$ cat src/rtl/uart_defines.sv
// Shared UART definitions: transmit FSM state encoding and frame constants.
package uart_defines;

    typedef enum logic [1:0] {
        TX_IDLE,
        TX_START,
        TX_DATA,
        TX_STOP
    } uart_tx_state_t;

    localparam int unsigned UART_DATA_BITS = 8;
    localparam int unsigned UART_BIT_CNT_W = $clog2(UART_DATA_BITS);

endpackage

$ cat src/rtl/uart_tx_fifo.sv
// Synchronous TX byte FIFO with registered occupancy flags.
// Ports:
//   clk, rstn      : clock, async active-low reset (pointers and level cleared)
//   push, wdata    : write request and byte; ignored while full
//   pop            : read request; ignored while empty
//   rdata_c        : current head byte (combinational read of storage)
//   full, empty    : registered occupancy flags
//   level          : registered occupancy, 0..FIFO_DEPTH
module uart_tx_fifo #(
    parameter int unsigned FIFO_DEPTH = 16
) (
    input  logic                          clk,
    input  logic                          rstn,
    input  logic                          push,
    input  logic                          pop,
    input  logic [7:0]                    wdata,
    output logic [7:0]                    rdata_c,
    output logic                          full,
    output logic                          empty,
    output logic [$clog2(FIFO_DEPTH):0]   level
);

    localparam int unsigned AW = $clog2(FIFO_DEPTH);
    localparam int unsigned LW = AW + 1;

    logic [7:0]    mem_q [FIFO_DEPTH];
    logic [AW-1:0] wr_ptr_q, wr_ptr_d;
    logic [AW-1:0] rd_ptr_q, rd_ptr_d;
    logic [LW-1:0] level_q, level_d;
    logic          full_q, full_d;
    logic          empty_q, empty_d;
    logic          push_ok;
    logic          pop_ok;

    // Flags come from registered state, so a push on full is rejected even if a pop lands in the same cycle.
    assign push_ok = push && !full_q;
    assign pop_ok  = pop && !empty_q;

    // Pointer and occupancy update.
    always_comb begin
        wr_ptr_d = wr_ptr_q;
        rd_ptr_d = rd_ptr_q;
        level_d  = level_q;
        if (push_ok) begin
            wr_ptr_d = wr_ptr_q + AW'(1);
        end
        if (pop_ok) begin
            rd_ptr_d = rd_ptr_q + AW'(1);
        end
        unique case ({push_ok, pop_ok})
            2'b10:   level_d = level_q + LW'(1);
            2'b01:   level_d = level_q - LW'(1);
            default: level_d = level_q;
        endcase
        full_d  = (level_d == LW'(FIFO_DEPTH));
        empty_d = (level_d == '0);
    end

    always_ff @(posedge clk or negedge rstn) begin
        if (!rstn) begin
            wr_ptr_q <= '0;
            rd_ptr_q <= '0;
            level_q  <= '0;
            full_q   <= 1'b0;
            empty_q  <= 1'b1;
        end else begin
            wr_ptr_q <= wr_ptr_d;
            rd_ptr_q <= rd_ptr_d;
            level_q  <= level_d;
            full_q   <= full_d;
            empty_q  <= empty_d;
        end
    end

    // Storage needs no reset; the pointers define which entries are valid.
    always_ff @(posedge clk) begin
        if (push_ok) begin
            mem_q[wr_ptr_q] <= wdata;
        end
    end

    assign rdata_c = mem_q[rd_ptr_q];
    assign full    = full_q;
    assign empty   = empty_q;
    assign level   = level_q;

endmodule

$ cat src/rtl/uart_tx_ctrl.sv
// UART transmit controller: buffers CPU bytes and sends them as 8N1 frames,
// advancing one bit per baud_tick.
// Ports:
//   clk, rstn      : clock, async active-low reset
//   baud_tick      : one-cycle pulse per bit period
//   wr_en, wr_data : byte push from the MMIO register
//   ovf_clr        : clears the sticky overflow flag
//   full, empty    : FIFO occupancy flags
//   level          : FIFO occupancy
//   busy           : frame in progress
//   ovf            : sticky, a write was dropped on a full FIFO
//   tx             : serial line, idle high
module uart_tx_ctrl
    import uart_defines::*;
#(
    parameter int unsigned FIFO_DEPTH = 16
) (
    input  logic                          clk,
    input  logic                          rstn,
    input  logic                          baud_tick,
    input  logic                          wr_en,
    input  logic [7:0]                    wr_data,
    input  logic                          ovf_clr,
    output logic                          full,
    output logic                          empty,
    output logic [$clog2(FIFO_DEPTH):0]   level,
    output logic                          busy,
    output logic                          ovf,
    output logic                          tx
);

    uart_tx_state_t              state_q, state_d;
    logic [UART_DATA_BITS-1:0]   shift_q, shift_d;
    logic [UART_BIT_CNT_W-1:0]   bit_cnt_q, bit_cnt_d;
    logic                        tx_q, tx_d;
    logic                        busy_q, busy_d;
    logic                        ovf_q, ovf_d;
    logic                        pop_c;
    logic [7:0]                  fifo_rdata_c;
    logic                        fifo_full;
    logic                        fifo_empty;

    uart_tx_fifo #(
        .FIFO_DEPTH (FIFO_DEPTH)
    ) u_fifo (
        .clk     (clk),
        .rstn    (rstn),
        .push    (wr_en),
        .pop     (pop_c),
        .wdata   (wr_data),
        .rdata_c (fifo_rdata_c),
        .full    (fifo_full),
        .empty   (fifo_empty),
        .level   (level)
    );

    // Frame FSM; every transition is gated by baud_tick.
    always_comb begin
        state_d   = state_q;
        shift_d   = shift_q;
        bit_cnt_d = bit_cnt_q;
        tx_d      = tx_q;
        pop_c     = 1'b0;
        if (baud_tick) begin
            unique case (state_q)
                TX_IDLE: begin
                    if (!fifo_empty) begin
                        pop_c   = 1'b1;
                        shift_d = fifo_rdata_c;
                        tx_d    = 1'b0;
                        state_d = TX_START;
                    end else begin
                        tx_d    = 1'b1;
                    end
                end
                TX_START: begin
                    tx_d      = shift_q[0];
                    bit_cnt_d = '0;
                    state_d   = TX_DATA;
                end
                TX_DATA: begin
                    if (bit_cnt_q == UART_BIT_CNT_W'(UART_DATA_BITS - 1)) begin
                        tx_d    = 1'b1;
                        state_d = TX_STOP;
                    end else begin
                        shift_d   = shift_q >> 1;
                        tx_d      = shift_q[1];
                        bit_cnt_d = bit_cnt_q + UART_BIT_CNT_W'(1);
                    end
                end
                TX_STOP: begin
                    // Chain straight into the next start bit when more data is queued.
                    if (!fifo_empty) begin
                        pop_c   = 1'b1;
                        shift_d = fifo_rdata_c;
                        tx_d    = 1'b0;
                        state_d = TX_START;
                    end else begin
                        tx_d    = 1'b1;
                        state_d = TX_IDLE;
                    end
                end
                default: begin
                    tx_d    = 1'b1;
                    state_d = TX_IDLE;
                end
            endcase
        end
        busy_d = (state_d != TX_IDLE);
    end

    // Sticky overflow; a dropped write beats a clear in the same cycle.
    always_comb begin
        ovf_d = ovf_q;
        if (ovf_clr) begin
            ovf_d = 1'b0;
        end
        if (wr_en && fifo_full) begin
            ovf_d = 1'b1;
        end
    end

    always_ff @(posedge clk or negedge rstn) begin
        if (!rstn) begin
            state_q   <= TX_IDLE;
            shift_q   <= '0;
            bit_cnt_q <= '0;
            tx_q      <= 1'b1;
            busy_q    <= 1'b0;
            ovf_q     <= 1'b0;
        end else begin
            state_q   <= state_d;
            shift_q   <= shift_d;
            bit_cnt_q <= bit_cnt_d;
            tx_q      <= tx_d;
            busy_q    <= busy_d;
            ovf_q     <= ovf_d;
        end
    end

    assign full  = fifo_full;
    assign empty = fifo_empty;
    assign busy  = busy_q;
    assign ovf   = ovf_q;
    assign tx    = tx_q;

endmodule

$ cat config.mk
export PLATFORM = asap7
export DESIGN_NAME = uart_tx_ctrl
export DESIGN_NICKNAME = d
export VERILOG_FILES = /design/src/rtl/uart_defines.sv /design/src/rtl/uart_tx_fifo.sv /design/src/rtl/uart_tx_ctrl.sv
export SDC_FILE = /design/constraint.sdc
export NUM_CORES = 1
export LEC_CHECK = 0
export ABC_AREA = 1
export ABC_CLOCK_PERIOD_IN_PS = 1170
export CORE_ASPECT_RATIO = 0.75
export CORE_UTILIZATION = 50
export CORNER = WC
export DETAILED_ROUTE_END_ITERATION = 12
export DONT_BUFFER_PORTS = 1
export GPL_ROUTABILITY_DRIVEN = 0
export PLACE_DENSITY = 0.79
export SLEW_MARGIN = 25
export SYNTH_ARGS = -nofsm -noshare
export SYNTH_HDL_FRONTEND = slang
export SYNTH_SLANG_ARGS = --single-unit
$ cat constraint.sdc
# times in ps, capacitances in fF
create_clock -name clk -period 1170 [get_ports clk]
set_input_delay 58.5 -clock clk [delete_from_list [all_inputs] [get_ports clk]]
set_output_delay 58.5 -clock clk [all_outputs]
set_load 1 [all_outputs]
### Word-level counts from Yosys, hierarchy flattened

Memory sizes are Yosys's and may differ from the RTL's.
Index checks and enable logic that the tools add are counted.

| storage, ports and cells | value |
|---|---|
| RAM bits | 128 |
| bits in latches | 0 |
| output and inout port bits | 10 |
| input port bits | 13 |
| flip-flop bits (word level) | 31 |
| ROM bits | 0 |
| memories kept | 1 |

| operators by class | value |
|---|---|
| bitwise logic cells | 0 |
| $add $sub $neg | 5 |
| shift-type cells | 0 |
| equal/unequal tests | 9 |
| magnitude comparators | 0 |
| div/mod/pow operators | 0 |
| muxes and demuxes | 21 |
| reduce and logical (&&, ||, !) cells | 14 |
| multipliers | 0 |

Memory list:

| name | depth | bits a word | read ports | clocked after memory_dff | wr ports | RTL line | source |
|---|---|---|---|---|---|---|---|
| u_fifo.mem_q | 16 | 8 | 1 | 0 | 1 | uart_tx_fifo.sv:26 | `logic [7:0] mem_q [FIFO_DEPTH];` |

Operator list:

| cell | number |
|---|---|
| two-way mux 8 bit | 2 |
| one-hot mux 8 bit (2 select lines) | 1 |
| two-way mux 1 bit | 10 |
| one-hot mux 5 bit (2 select lines) | 1 |
| adder 4 x 1 -> 4 bit (second input constant) | 2 |
| one-hot mux 2 bit (4 select lines) | 1 |
| nonzero test 2 bit | 4 |
| equality test 2 bit (second input constant) | 3 |
| two-way mux 2 bit | 3 |
| one-hot mux 3 bit (2 select lines) | 1 |
| adder 5 x 1 -> 5 bit (second input constant) | 1 |
| equality test 5 bit (second input constant) | 1 |
| zero test 5 bit | 1 |
| subtractor 5 x 1 -> 5 bit (second input constant) | 1 |
| equality test 2 x 1 -> 1 bit (second input constant) | 2 |
| != test 2 bit (second input constant) | 2 |
| AND reduction 4 bit | 1 |
| adder 3 x 1 -> 3 bit (second input constant) | 1 |
| equality test 3 bit (second input constant) | 1 |
| logical AND 1 bit | 3 |
| two-way mux 3 bit | 1 |
| one-hot mux 1 bit (3 select lines) | 1 |
| AND reduction 3 bit | 1 |
| zero test 1 bit | 2 |
| other kinds (2) | 2 |

### Logic depth before layout (Yosys ltp)

Gate-level depths: netlist of run 1.

| depth | value |
|---|---|
| depth in word-level cells | 8 |
| gate-level depth with buffers | 11 |

### Cells and area by module

From an unflattened synthesis of run 1, not the netlist that was laid out.

| unflattened totals | value |
|---|---|
| cells, all modules | 906 |
| area total of the unflattened synthesis | 118.448 um^2 |

By module, submodules not included:

| module | times used | cells each | seq. area each (um^2) | area each (um^2) |
|---|---|---|---|---|
| uart_tx_fifo | 1 | 789 | 43.011 | 102.002 |
| uart_tx_ctrl | 1 | 117 | 6.065 | 16.446 |

### Worst setup path before layout of run 1

OpenSTA, ideal clock, no wires.

| timing path | value |
|---|---|
| path kind | reg-to-reg |
| from | register state_q[0] |
| to | register u_fifo.empty_q, in the netlist u_fifo.empty |
| arrival time | 474.4 ps |
| path slack | 660.3 ps |
| stages on the path, launching flop included | 10 |
| setup time | 35.2 ps |
| period minus slack after synthesis | 509.7 ps |
| cell sequence | DFFASRHQNx1 XNOR2x2 NAND3x2 INVx4 FAx1 AND4x2 INVx2 AOI21x1 NOR2x2 NOR2x2 |

| between the ends | value |
|---|---|
| longest elaborated chain between the ends | 8 |
| elaborated cells on any way between the ends | 10 |
| classes of those cells | 3 x eq/ne; 3 x mux; 4 x reduce/logical |

RTL lines:

| element | RTL line | source |
|---|---|---|
| start, declared | uart_tx_ctrl.sv:32 | `uart_tx_state_t state_q, state_d;` |
| start signal, assigned | uart_tx_ctrl.sv:132 | `state_q <= state_d;` |
| equality test 2 bit / zero test 2 bit (equally long branches) | uart_tx_ctrl.sv:65 | `unique case (state_q)` |
| OR reduction 2 bit (no source line) * | n/a |  |
| two-way mux 1 bit * | n/a |  |
| two-way mux 1 bit * | uart_tx_ctrl.sv:64 | `if (baud_tick) begin` |
| logical AND 1 bit * | uart_tx_fifo.sv:37 | `assign pop_ok = pop && !empty_q;` |
| equality test 2 x 1 -> 1 bit / equality test 2 bit (equally long branches) | uart_tx_fifo.sv:50 | `unique case ({push_ok, pop_ok})` |
| one-hot mux 5 bit (2 select lines) * | uart_tx_fifo.sv:50 |  |
| net u_fifo.level_d[4] | uart_tx_fifo.sv:29 | `logic [LW-1:0] level_q, level_d;` |
| zero test 5 bit * | uart_tx_fifo.sv:56 | `empty_d = (level_d == '0);` |
| net u_fifo.empty_d | uart_tx_fifo.sv:31 | `logic empty_q, empty_d;` |
| end signal, assigned | uart_tx_fifo.sv:71 | `empty_q <= empty_d;` |
| end, declared | uart_tx_fifo.sv:31 |  |

Mark *: on every way through the listed nets, which the timed path passes. The rest lies on a longest branch.
A chain may end at the register's enable or synchronous reset.

### Final worst setup path of run 1

| timing path | value |
|---|---|
| from | register u_fifo.rd_ptr_q[1] |
| to | register shift_q[3] |

| between the ends | value |
|---|---|
| longest elaborated chain between the ends | 3 |

RTL lines:

| element | RTL line | source |
|---|---|---|
| start, declared | uart_tx_fifo.sv:28 | `logic [AW-1:0] rd_ptr_q, rd_ptr_d;` |
| start signal, assigned | uart_tx_fifo.sv:68 | `rd_ptr_q <= rd_ptr_d;` |
| memory (16 x 8 bit) | n/a |  |
| two-way mux 8 bit | uart_tx_ctrl.sv:67, uart_tx_ctrl.sv:93 |  |
| one-hot mux 8 bit (2 select lines) | uart_tx_ctrl.sv:65 |  |
| end signal, assigned | uart_tx_ctrl.sv:133 | `shift_q <= shift_d;` |
| end, declared | uart_tx_ctrl.sv:33 | `logic [UART_DATA_BITS-1:0] shift_q, shift_d;` |

No other way between the ends. The select of a mux whose other input is x is not followed.

==> results of run 1 <==
area by class of cell:
| type | instances | area [um^2] |
|---|---|---|
| inverters | 93 | 4.243 |
| tie cells | 31 | 1.356 |
| clock buffers | 26 | 5.511 |
| flip-flops and latches | 159 | 49.08 |
| fillers | 1044 | 97.35 |
| clock inverters | 6 | 0.6415 |
| multi-input cells | 536 | 52.87 |
| repair buffers | 54 | 4.811 |
| well taps | 94 | 2.741 |
metrics by stage:
| stage | utilization, % | cells | setup slack [ps] | area (um^2) |
|---|---|---|---|---|
| 5_1_grt | 55.47 | 999 | 566.4 | 121.2 |
| 2_1_floorplan | - | 883 | 660.3 | 113.0 |
| 3_5_place_dp | 50.94 | 925 | 533.3 | 111.4 |
| 4_1_cts | 54.49 | 979 | 531.0 | 119.1 |
| 3_3_place_gp | 50.65 | 919 | 492.7 | 110.7 |
| 6_report | 55.47 | 999 | 586.7 | 121.2 |
sequential cells by signal (all words and copies together) (netlist names):
name / count
bit_cnt_q: 3
busy: 1
ovf: 1
shift_q: 8
state_q: 2
tx: 1
u_fifo.empty: 1
u_fifo.full: 1
u_fifo.level: 5
u_fifo.mem_q: 128
u_fifo.rd_ptr_q: 4
u_fifo.wr_ptr_q: 4
final timing paths:
path | start | to | slack (ps) | cells past startpoint
min in group asynchronous | rstn | u_fifo.empty$_DFF_PN1_ | 27 | 5
max in group asynchronous | rstn | tx$_DFFE_PN1P_ | 1089 | 5
worst min-delay path | wr_data[7] | u_fifo.mem_q[9][7]$_DFFE_PP_ | 7 | 2
worst min register to register | shift_q[5]$_DFFE_PN0P_ | shift_q[5]$_DFFE_PN0P_ | 82 | 1
worst max register to register | u_fifo.rd_ptr_q[1]$_DFFE_PN0P_ | shift_q[3]$_DFFE_PN0P_ | 587 | 8
worst max-delay path | u_fifo.rd_ptr_q[1]$_DFFE_PN0P_ | shift_q[3]$_DFFE_PN0P_ | 587 | 8
synthesized netlist by cell type (2+ instances only):
| cell | n | share of area [%] |
|---|---|---|
| OAI22x1 | 2 | 0.26 |
| OA21x2 | 15 | 1.4 |
| INVx4 | 2 | 0.16 |
| NOR3x1 | 3 | 0.43 |
| OAI21x1 | 26 | 2.7 |
| BUFx6f | 7 | 0.91 |
| DFFHQNx1 | 128 | 33 |
| AOI221x1 | 10 | 1.8 |
| AND2x2 | 5 | 0.39 |
| BUFx3 | 21 | 1.6 |
| NOR2x2 | 5 | 0.65 |
| OR2x2 | 3 | 0.23 |
| DFFASRHQNx1 | 31 | 11 |
| XOR2x2 | 7 | 1.0 |
| AO22x1 | 5 | 0.59 |
| AOI21x1 | 21 | 2.2 |
| AOI22x1 | 6 | 0.78 |
| NOR2x1 | 135 | 11 |
| OR3x1 | 25 | 2.0 |
| AO221x1 | 3 | 0.39 |
| INVx2 | 5 | 0.26 |
| AOI211x1 | 5 | 0.78 |
| INVx1 | 86 | 3.4 |
| AO21x1 | 198 | 16 |
| NAND2x1 | 17 | 1.3 |
| AND4x1 | 3 | 0.27 |
| XOR2x1 | 2 | 0.31 |
| AND3x1 | 30 | 2.3 |
| BUFx2 | 36 | 2.3 |
repair_timing:
action | 4_1_cts | 5_1_grt
endpoints found under the hold margin | 167 | 43
resized for setup | 0 | 0
hold buffers | 22 | 8
where the power goes:
part	switching [mW]	total [mW]	internal, mW
Combinational	0.163	0.315	0.152
Clock	0.0512	0.131	0.0798
Sequential	0.0501	0.294	0.243
Total	0.264	0.740	0.475
routing by layer:
metal | GRT usage (%) | routed length [um] | share of wire [%]
M3 | 16.17 | 968 | 42
M7 | 0 | 0 | 0
M4 | 3.933 | 362 | 16
M2 | 26.41 | 905 | 40
M5 | 2.239 | 44 | 1.9
M6 | 0 | 0 | 0
kinds of logic (layout without fill, tap and decap cells):
| group | Yosys count | in the layout | share of synthesized area, % |
|---|---|---|---|
| AOI/OAI and AO/OA | 292 | 292 | 26.51 |
| xor gates and xnor gates | 10 | 10 | 1.462 |
| adders and majority gates | 1 | 1 | 0.1827 |
| buffers and inverters | 157 | 179 | 8.693 |
| DFF | 159 | 159 | 43.94 |
| other | 1 | 31 | 0.03916 |
| and+or+nand+nor | 233 | 233 | 19.18 |
worst register-to-register path: stages, from the launching register on:
cell and delay [ps]:
DFFASRHQNx1 179, NOR2x1 32, BUFx2 109, INVx1 72, OA21x2 49, AND3x1 32, NOR2x1 19, AOI211x1 29
OAI21x1 27
cell usage in the layout (no fill, tap or decap), drive strengths merged, types with 6 or more instances in the layout:
master     count
BUF           80
OR3           25
DFFHQN       128
NOR2         140
NAND2         18
XOR2           9
AND3          30
AO21         199
DFFASRHQN     31
OA21          15
OAI21         26
AND2           6
TIEHI         31
AOI221        10
INV           99
AOI21         21
AOI22          6
==> impl_results.md, run 1 <==
- Status: completed
- DRC Markers: 0
- Flop and latch count out of synthesis: about 160
- Critical path startpoint category: flip-flop
- Nets: roughly 910
- Layout Skew: 10.14 ps
- Slowest CP cell: DFFASRHQNx1
- Hold/Removal Path Class: input pin to flip-flop
- Clk buf depth: 2
- Worst path max stage delay: about 180 ps
- P_leak: about 1300 nW
- Final ANT Viol Nets: 0
- Vias per cell: 7.582
- Slew @ Worst Pin: between 200 and 250 ps
- Most used cell, CP: NOR2x1
- Core Box Area: around 220 um^2
- Num ports: 23
- CP Data Arrival Time: between 600 and 700 ps
- Max-capacitance violation count: 0
- Rows: 47
- Worst hold slack: roughly 6.6 ps
- # clock sinks: roughly 160
- DR WL/cell: roughly 2.3 um
- Final period utilization: about half
- Total grt overflow: 0
- RSZ-0062 raised after global routing: no
- Share of layout cells above drive strength 1: 14.92%
- Total power: 740.1 uW
- Cell area after synthesis: between 100 and 150 um^2
- Via count: 7574
- Number of global-route vias before repair: between 6000 and 7000
- Final setup viols: 0
- Yosys warning count: 1
- Syn Area/Cell: roughly 0.13 um^2
- TritonCTS buffer count: 17
- Worst slew margin: a little over a quarter
- Final HPWL DP: around 1.5 mm
- Initial DRT Pass Iterations: 4
- Share of flip-flops with an asynchronous set or reset: between 10% and 20%
- Die W: 19.26 um
- PD cells: between 6000 and 7000 nW/um^2
- Final wirelength: 2.281 mm
- Antenna diode count: 0
- Crit-path max FO: 25
- First-pass GRT wire length: between 3 and 4 mm
- Post-CTS setup buffers: 0
- Most used DFF post-synth: DFFHQNx1
- CTS tree: built
- Area grow syn2layout: 8.550%
- Peak supply drop: 1.749 mV
- Netlist cell types: 40
- Initial Utilization: around half
- CTS H-Tree Depth: 4
- Final count of pins violating max slew: 0
- Die area: about 290 um^2
- Clk Latency, worst-skew pair: 128 ps
- Crit path kind: flip-flop to flip-flop
- Clock slew at reported path FFs: around 26 ps
- Final hold vios: 0
- Crit. End Element: flip-flop
- Setup_tns: 0 ps
- Die outline height: around 15 um
- Sequential fraction of the synthesis area: 43.94%
- Syn Inst Count: 853
- All-Layer GR Usage: under 10%
- DRT iter0 DRCs: between 200 and 300
- Cell Chain, Critical Path: NOR2x1 -> BUFx2 -> INVx1 -> OA21x2 -> AND3x1 -> NOR2x1 -> AOI211x1 -> OAI21x1
- Critical Path RT: 1261 ps
- Family with the most delay on the worst path: flip-flops
- Largest net degree at the start of global routing: 42
- WP buf/inv: 2
- Minimum clock period: slightly below 600 ps
- Port Buffer Count: 0
- Peak Freq: between 1500 and 2000 MHz
- Root Driver: BUFx4
Note: power is estimated with default switching activity, not from simulation.
==> run 2, diff against run 1 <==
--- a/config.mk
+++ b/config.mk
@@ -6,14 +6,14 @@
 export NUM_CORES = 1
 export LEC_CHECK = 0
 export ABC_AREA = 1
-export ABC_CLOCK_PERIOD_IN_PS = 1170
+export ABC_CLOCK_PERIOD_IN_PS = 490
 export CORE_ASPECT_RATIO = 0.75
 export CORE_UTILIZATION = 50
 export CORNER = WC
 export DETAILED_ROUTE_END_ITERATION = 12
 export DONT_BUFFER_PORTS = 1
 export GPL_ROUTABILITY_DRIVEN = 0
-export PLACE_DENSITY = 0.79
+export PLACE_DENSITY = 0.81
 export SLEW_MARGIN = 25
 export SYNTH_ARGS = -nofsm -noshare
 export SYNTH_HDL_FRONTEND = slang
==> constraint.sdc (replaced) <==
# times in ps, capacitances in fF
create_clock -name clk -period 490 [get_ports clk]
set_input_delay 24.5 -clock clk [delete_from_list [all_inputs] [get_ports clk]]
set_output_delay 24.5 -clock clk [all_outputs]
set_load 1 [all_outputs]
==> impl_results.md, run 2 (synthesis gave the netlist of run 1 again) <==
- Number of global-route vias before repair: roughly 6700
- Final ANT Viol Nets: 0
- Rows: 47
- CP Data Arrival Time: between 500 and 600 ps
- Largest net degree at the start of global routing: 40
- Clk Latency, worst-skew pair: roughly 130 ps
- Largest Register: u_fifo.mem_q
- Crit path kind: flip-flop to flip-flop
- R2R setup slack: about 20 ps
- Max-capacitance violation count: 0
- Initial Utilization: about half
- DR WL/cell: about 2.2 um
- Nets: approximately 950
- Via count: ~7700
- Die W: slightly below 20 um
- Clock power share: approximately 16%
- Comb power frac: 45.1%
- Minimum clock period: around 470 ps
- Worst r2r dst: u_fifo.empty$_DFF_PN1_
- Final cell count without fillers: 1046
- Critical path startpoint category: flip-flop
- Most common cell after layout, fill and taps aside: AO21x1
- Min-Delay Path Depth: 4
- Worst slew margin: a little under half
- Die outline height: 14.94 um
- Post-cts sizing count: 0
- Layout Skew: a little under 9 ps
- Final HPWL DP: ~1.5 mm
- Hold/Removal Path Class: input pin to flip-flop
- Num ports: 23
- Vias per cell: roughly 7.3
- All-Layer GR Usage: approximately a tenth
- Internal power: roughly 1.1 mW
- Final hold vios: 0
- Reg2Reg Launch Point: state_q[0]$_DFF_PN0_
- PD cells: 14020 nW/um^2
- RSZ-0062 raised after global routing: no
- DRC Markers: 0
- Root Driver: BUFx4
- Final setup viols: 0
- Reg2reg path depth: 9
- Port Buffer Count: 0
- Max reg flops: 128
- Switching Fraction: 36.91%
- Area grow syn2layout: 11.49%
- Crit-path max FO: 4
- Total grt overflow: 0
- P_leak: approximately 1300 nW
- Peak Freq: roughly 2100 MHz
- Flop pwr share: 39.1%
- Final core utilization: ~57%
- Most frequent cells in the layout: 198 x AO21x1, 135 x NOR2x1, 128 x DFFHQNx1, 85 x INVx1, 80 x BUFx2
- Final count of pins violating max slew: 0
- Status: completed
- Slew @ Worst Pin: ~170 ps
- First-pass GRT wire length: 3.523 mm
- DRT iter0 DRCs: 184
- Crit. End Element: flip-flop
- Die area: around 290 um^2
- Final wirelength: 2.314 mm
- Share of layout cells above drive strength 1: 19.12%
- Hold endpoint: u_fifo.mem_q[6][7]$_DFFE_PP_
- CTS tree: built
- Placed cell count: 953
- Final period utilization: 96.00%
- Critical Path RT: about 590 ps
- Peak supply drop: around 4.4 mV
- Clock slew at reported path FFs: around 26 ps
- Worst hold slack: a little under 8 ps
- Core Box Area: ~220 um^2
- HP Start: wr_data[7]
- Clk buf depth: 2
- TritonCTS buffer count: 17
- Initial DRT Pass Iterations: 6
- Antenna diode count: 0
- NetSw: between 600 and 700 uW
- # clock sinks: around 160
- Setup_tns: 0 ps
- CTS H-Tree Depth: 4
[run 2: cell count changes in the layout (fill, tap and decap cells not counted), moves of 3 or more]
cell and delta:
BUFx2 +43, BUFx6f -4, BUFx4f -12, CKINVDCx6p67 +3, BUFx3 +15
[run 2: power groups by stage]
| stage | Sequential [mW] | Clock, mW | Combinational, mW |
|---|---|---|---|
| global placement | 0.690 | 0 | 0.745 |
| floorplan | 0.682 | 0 | 0.672 |
| detailed placement | 0.690 | 0 | 0.753 |
| global route | 0.690 | 0.287 | 0.823 |
| finish | 0.682 | 0.276 | 0.787 |
| CTS | 0.681 | 0.276 | 0.778 |
[run 2: layout make-up]
type	count	area, um^2
clock buffer	18	3.805
clock inverter	14	2.537
fill	1004	94.07
inverter	93	4.243
multi-input combinational	536	52.87
sequential	159	49.08
tap	94	2.741
tie	31	1.356
timing repair buffer	101	7.902
[run 2: worst max-delay path by stage]
stage	startpoint	slack (ps)	endpoint	cells after the start
after detailed placement	state_q[0]$_DFF_PN0_	19	u_fifo.empty$_DFF_PN1_	9
final	state_q[0]$_DFF_PN0_	20	u_fifo.empty$_DFF_PN1_	9
after floorplan	state_q[0]$_DFF_PN0_	-19	u_fifo.empty$_DFF_PN1_	9
after global placement	state_q[1]$_DFF_PN0_	25	u_fifo.empty$_DFF_PN1_	9
after global routing	state_q[0]$_DFF_PN0_	3	u_fifo.full$_DFF_PN0_	10
after CTS	state_q[1]$_DFF_PN0_	20	u_fifo.empty$_DFF_PN1_	9
[run 2: timing repair]
action	in CTS	in global routing
hold endpoints to repair	179	5
endpoints found under the setup margin	0	2
hold buffers	55	3
setup buffers	0	1
[run 2: stage by stage]
step / total power, mW / setup WS (ps) / cell area [um^2]
finish: 1.745 / 19.61 / 124.5
detailed placement: 1.443 / 19.00 / 113.5
CTS: 1.736 / 19.71 / 123.9
global route: 1.801 / 3.424 / 124.5
global placement: 1.435 / 24.58 / 113.5
floorplan: 1.354 / -18.87 / 113.0
[run 2: worst max-delay path, cell delays in order (launching register included)]
cell	delay (ps)
DFFASRHQNx1	94
XNOR2x2	70
NAND3x2	29
INVx4	19
FAx1	57
AND4x2	80
INVx2	20
AOI21x1	26
NOR2x2	30
NOR2x2	17
[run 2: layer usage]
layer	vias up	share of wire, %	GRT usage, %	routed length, um
M7	-	0.17	0.1569	4
M6	2	0.35	0.3335	8
M1	2957	-	-	-
M3	535	44	17.39	1024
M4	53	15	4.305	351
M5	2	2.2	2.139	52
M2	4133	38	24.60	873
==> run 3, diff against run 2 <==
--- a/config.mk
+++ b/config.mk
@@ -7,7 +7,6 @@
 export LEC_CHECK = 0
 export ABC_AREA = 1
 export ABC_CLOCK_PERIOD_IN_PS = 490
-export CORE_ASPECT_RATIO = 0.75
 export CORE_UTILIZATION = 50
 export CORNER = WC
 export DETAILED_ROUTE_END_ITERATION = 12
==> impl_results.md, run 3 (synthesis gave the netlist of run 1 again) <==
- Status: completed
- Num ports: 23
- Crit-path max FO: 4
- Final count of pins violating max slew: 0
- Final core utilization: between 50% and 60%
- Antenna diode count: 0
- Final setup viols: 0
- Layout Skew: around 9.3 ps
- Largest net degree at the start of global routing: 33
- Most frequent cells in the layout: 198 x AO21x1, 135 x NOR2x1, 128 x DFFHQNx1, 85 x INVx1, 81 x BUFx2
- DR WL/cell: between 2 and 2.5 um
- Post-cts sizing count: 0
- CTS tree: built
- Fillers: ~1000
- Nets: ~950
- Clk Latency, worst-skew pair: approximately 130 ps
- Final cell count without fillers: roughly 1100
- Worst slew margin: 31.56%
- # clock sinks: roughly 160
- Clock slew at reported path FFs: 26 ps
- TritonCTS buffer count: 17
- Final wirelength: 2.184 mm
- Pre-CTS setup slack: roughly 9 ps
- Setup ws final: approximately 14 ps
- Core Box Area: ~220 um^2
- Detail Route M4 WL: 236 um
- Crit. End Element: flip-flop
- CTS H-Tree Depth: 4
- Total power: 1.767 mW
- First-pass GRT wire length: about 3.4 mm
- Peak Freq: roughly 2100 MHz
- Critical Path RT: 583 ps
- Minimum clock period: 476.5 ps
- Peak supply drop: approximately 3.8 mV
- PD cells: 14070 nW/um^2
- DRC Markers: 0
- Placed cell count: approximately 970
- P_leak: 1295 nW
- Total grt overflow: 0
- Die area: about 290 um^2
- All-Layer GR Usage: 9.485%
- Slew @ Worst Pin: ~220 ps
- Die W: 16.95 um
- DRT iter0 DRCs: 201
- CP Data Arrival Time: between 500 and 600 ps
- Largest Register: u_fifo.mem_q
- Share of layout cells above drive strength 1: a little under a fifth
- Hold/Removal Path Class: input pin to flip-flop
- Critical path startpoint category: flip-flop
- Via count: between 7000 and 8000
- Vias per cell: 7.049
- RSZ-0062 raised after global routing: yes
- Rows: 55
- Final HPWL DP: between 1 and 1.5 mm
- Area grow syn2layout: 12.43%
- Most common cell after layout, fill and taps aside: AO21x1
- Max reg flops: 128
- Crit path kind: flip-flop to flip-flop
- Number of global-route vias before repair: about 6600
- Die outline height: 16.95 um
- Clk buf depth: 2
- Root Driver: BUFx4
- Initial Utilization: 50.47%
- Initial DRT Pass Iterations: 4
- Wl on M2: 824 um
- Routed wl M3: 1.089 mm
- Setup_tns: 0 ps
- Final period utilization: approximately 97%
- Port Buffer Count: 0
- Final hold vios: 0
- Final ANT Viol Nets: 0
- Max-capacitance violation count: 0
[run 3: cell types whose count changed in the layout (fill, tap and decap cells not counted), sizes merged]
cell / change
CKINVDC: +1
BUF: +3
INV: -5
[run 3: path summary, 6_finish.rpt]
check                                  startpoint  cells after the start  slack [ps]                      to
setup / recovery             state_q[1]$_DFF_PN0_                      9          14  u_fifo.empty$_DFF_PN1_
hold / removal                            ovf_clr                      6           9         ovf$_DFFE_PN0P_
setup reg to reg             state_q[1]$_DFF_PN0_                      9          14  u_fifo.empty$_DFF_PN1_
hold reg to reg            shift_q[5]$_DFFE_PN0P_                      1          84  shift_q[5]$_DFFE_PN0P_
max in group asynchronous                    rstn                      4         375  u_fifo.empty$_DFF_PN1_
min in group asynchronous                    rstn                      4           9          busy$_DFF_PN0_
[run 3: stage by stage]
step	hold slack (ps)	instance area, um^2
final	8.638	125.6
after global routing	3.045	125.6
after CTS	5.375	125.2
after detailed placement	-14.67	114.0
after global placement	-13.85	114.0
after floorplan	-18.34	113.0
[run 3: worst max-delay path: stages (launching register included)]
cell         delay, ps
DFFASRHQNx1         92
XNOR2x2             67
NAND3x2             35
INVx4               19
FAx1                57
AND4x2              81
INVx2               20
AOI21x1             26
NOR2x2              29
NOR2x2              17
[run 3: layout make-up]
| type | instances | area (um^2) | area share [%] |
|---|---|---|---|
| inverters | 93 | 4.243 | 3.379 |
| multi-input cells | 536 | 52.87 | 42.10 |
| tie cells | 31 | 1.356 | 1.080 |
| clock buffers | 22 | 4.768 | 3.797 |
| repair buffers | 100 | 7.684 | 6.119 |
| well taps | 110 | 3.208 | 2.554 |
| clock inverters | 10 | 2.377 | 1.892 |
| flip-flops and latches | 159 | 49.08 | 39.08 |
[run 3: where the power goes]
part	internal, mW	switching (mW)
Clock	0.173	0.130
Sequential	0.580	0.104
Combinational	0.378	0.400
Total	1.13	0.634
[run 3: repair_timing]
| action | CTS | global route |
|---|---|---|
| hold buffers | 56 | 0 |
| setup endpoints to repair | 0 | 2 |
| setup buffers | 0 | 5 |
| hold endpoints to repair | 179 | 0 |
[run 3: layer usage]
metal | track usage, % | vias to the layer above | share of wire [%]
M1 | - | 2954 | -
M2 | 23.14 | 4056 | 38
M3 | 19.13 | 432 | 50
M4 | 2.200 | 37 | 11
M5 | 1.752 | 0 | 1.6
M6 | 0 | 0 | 0
M7 | 0 | - | 0
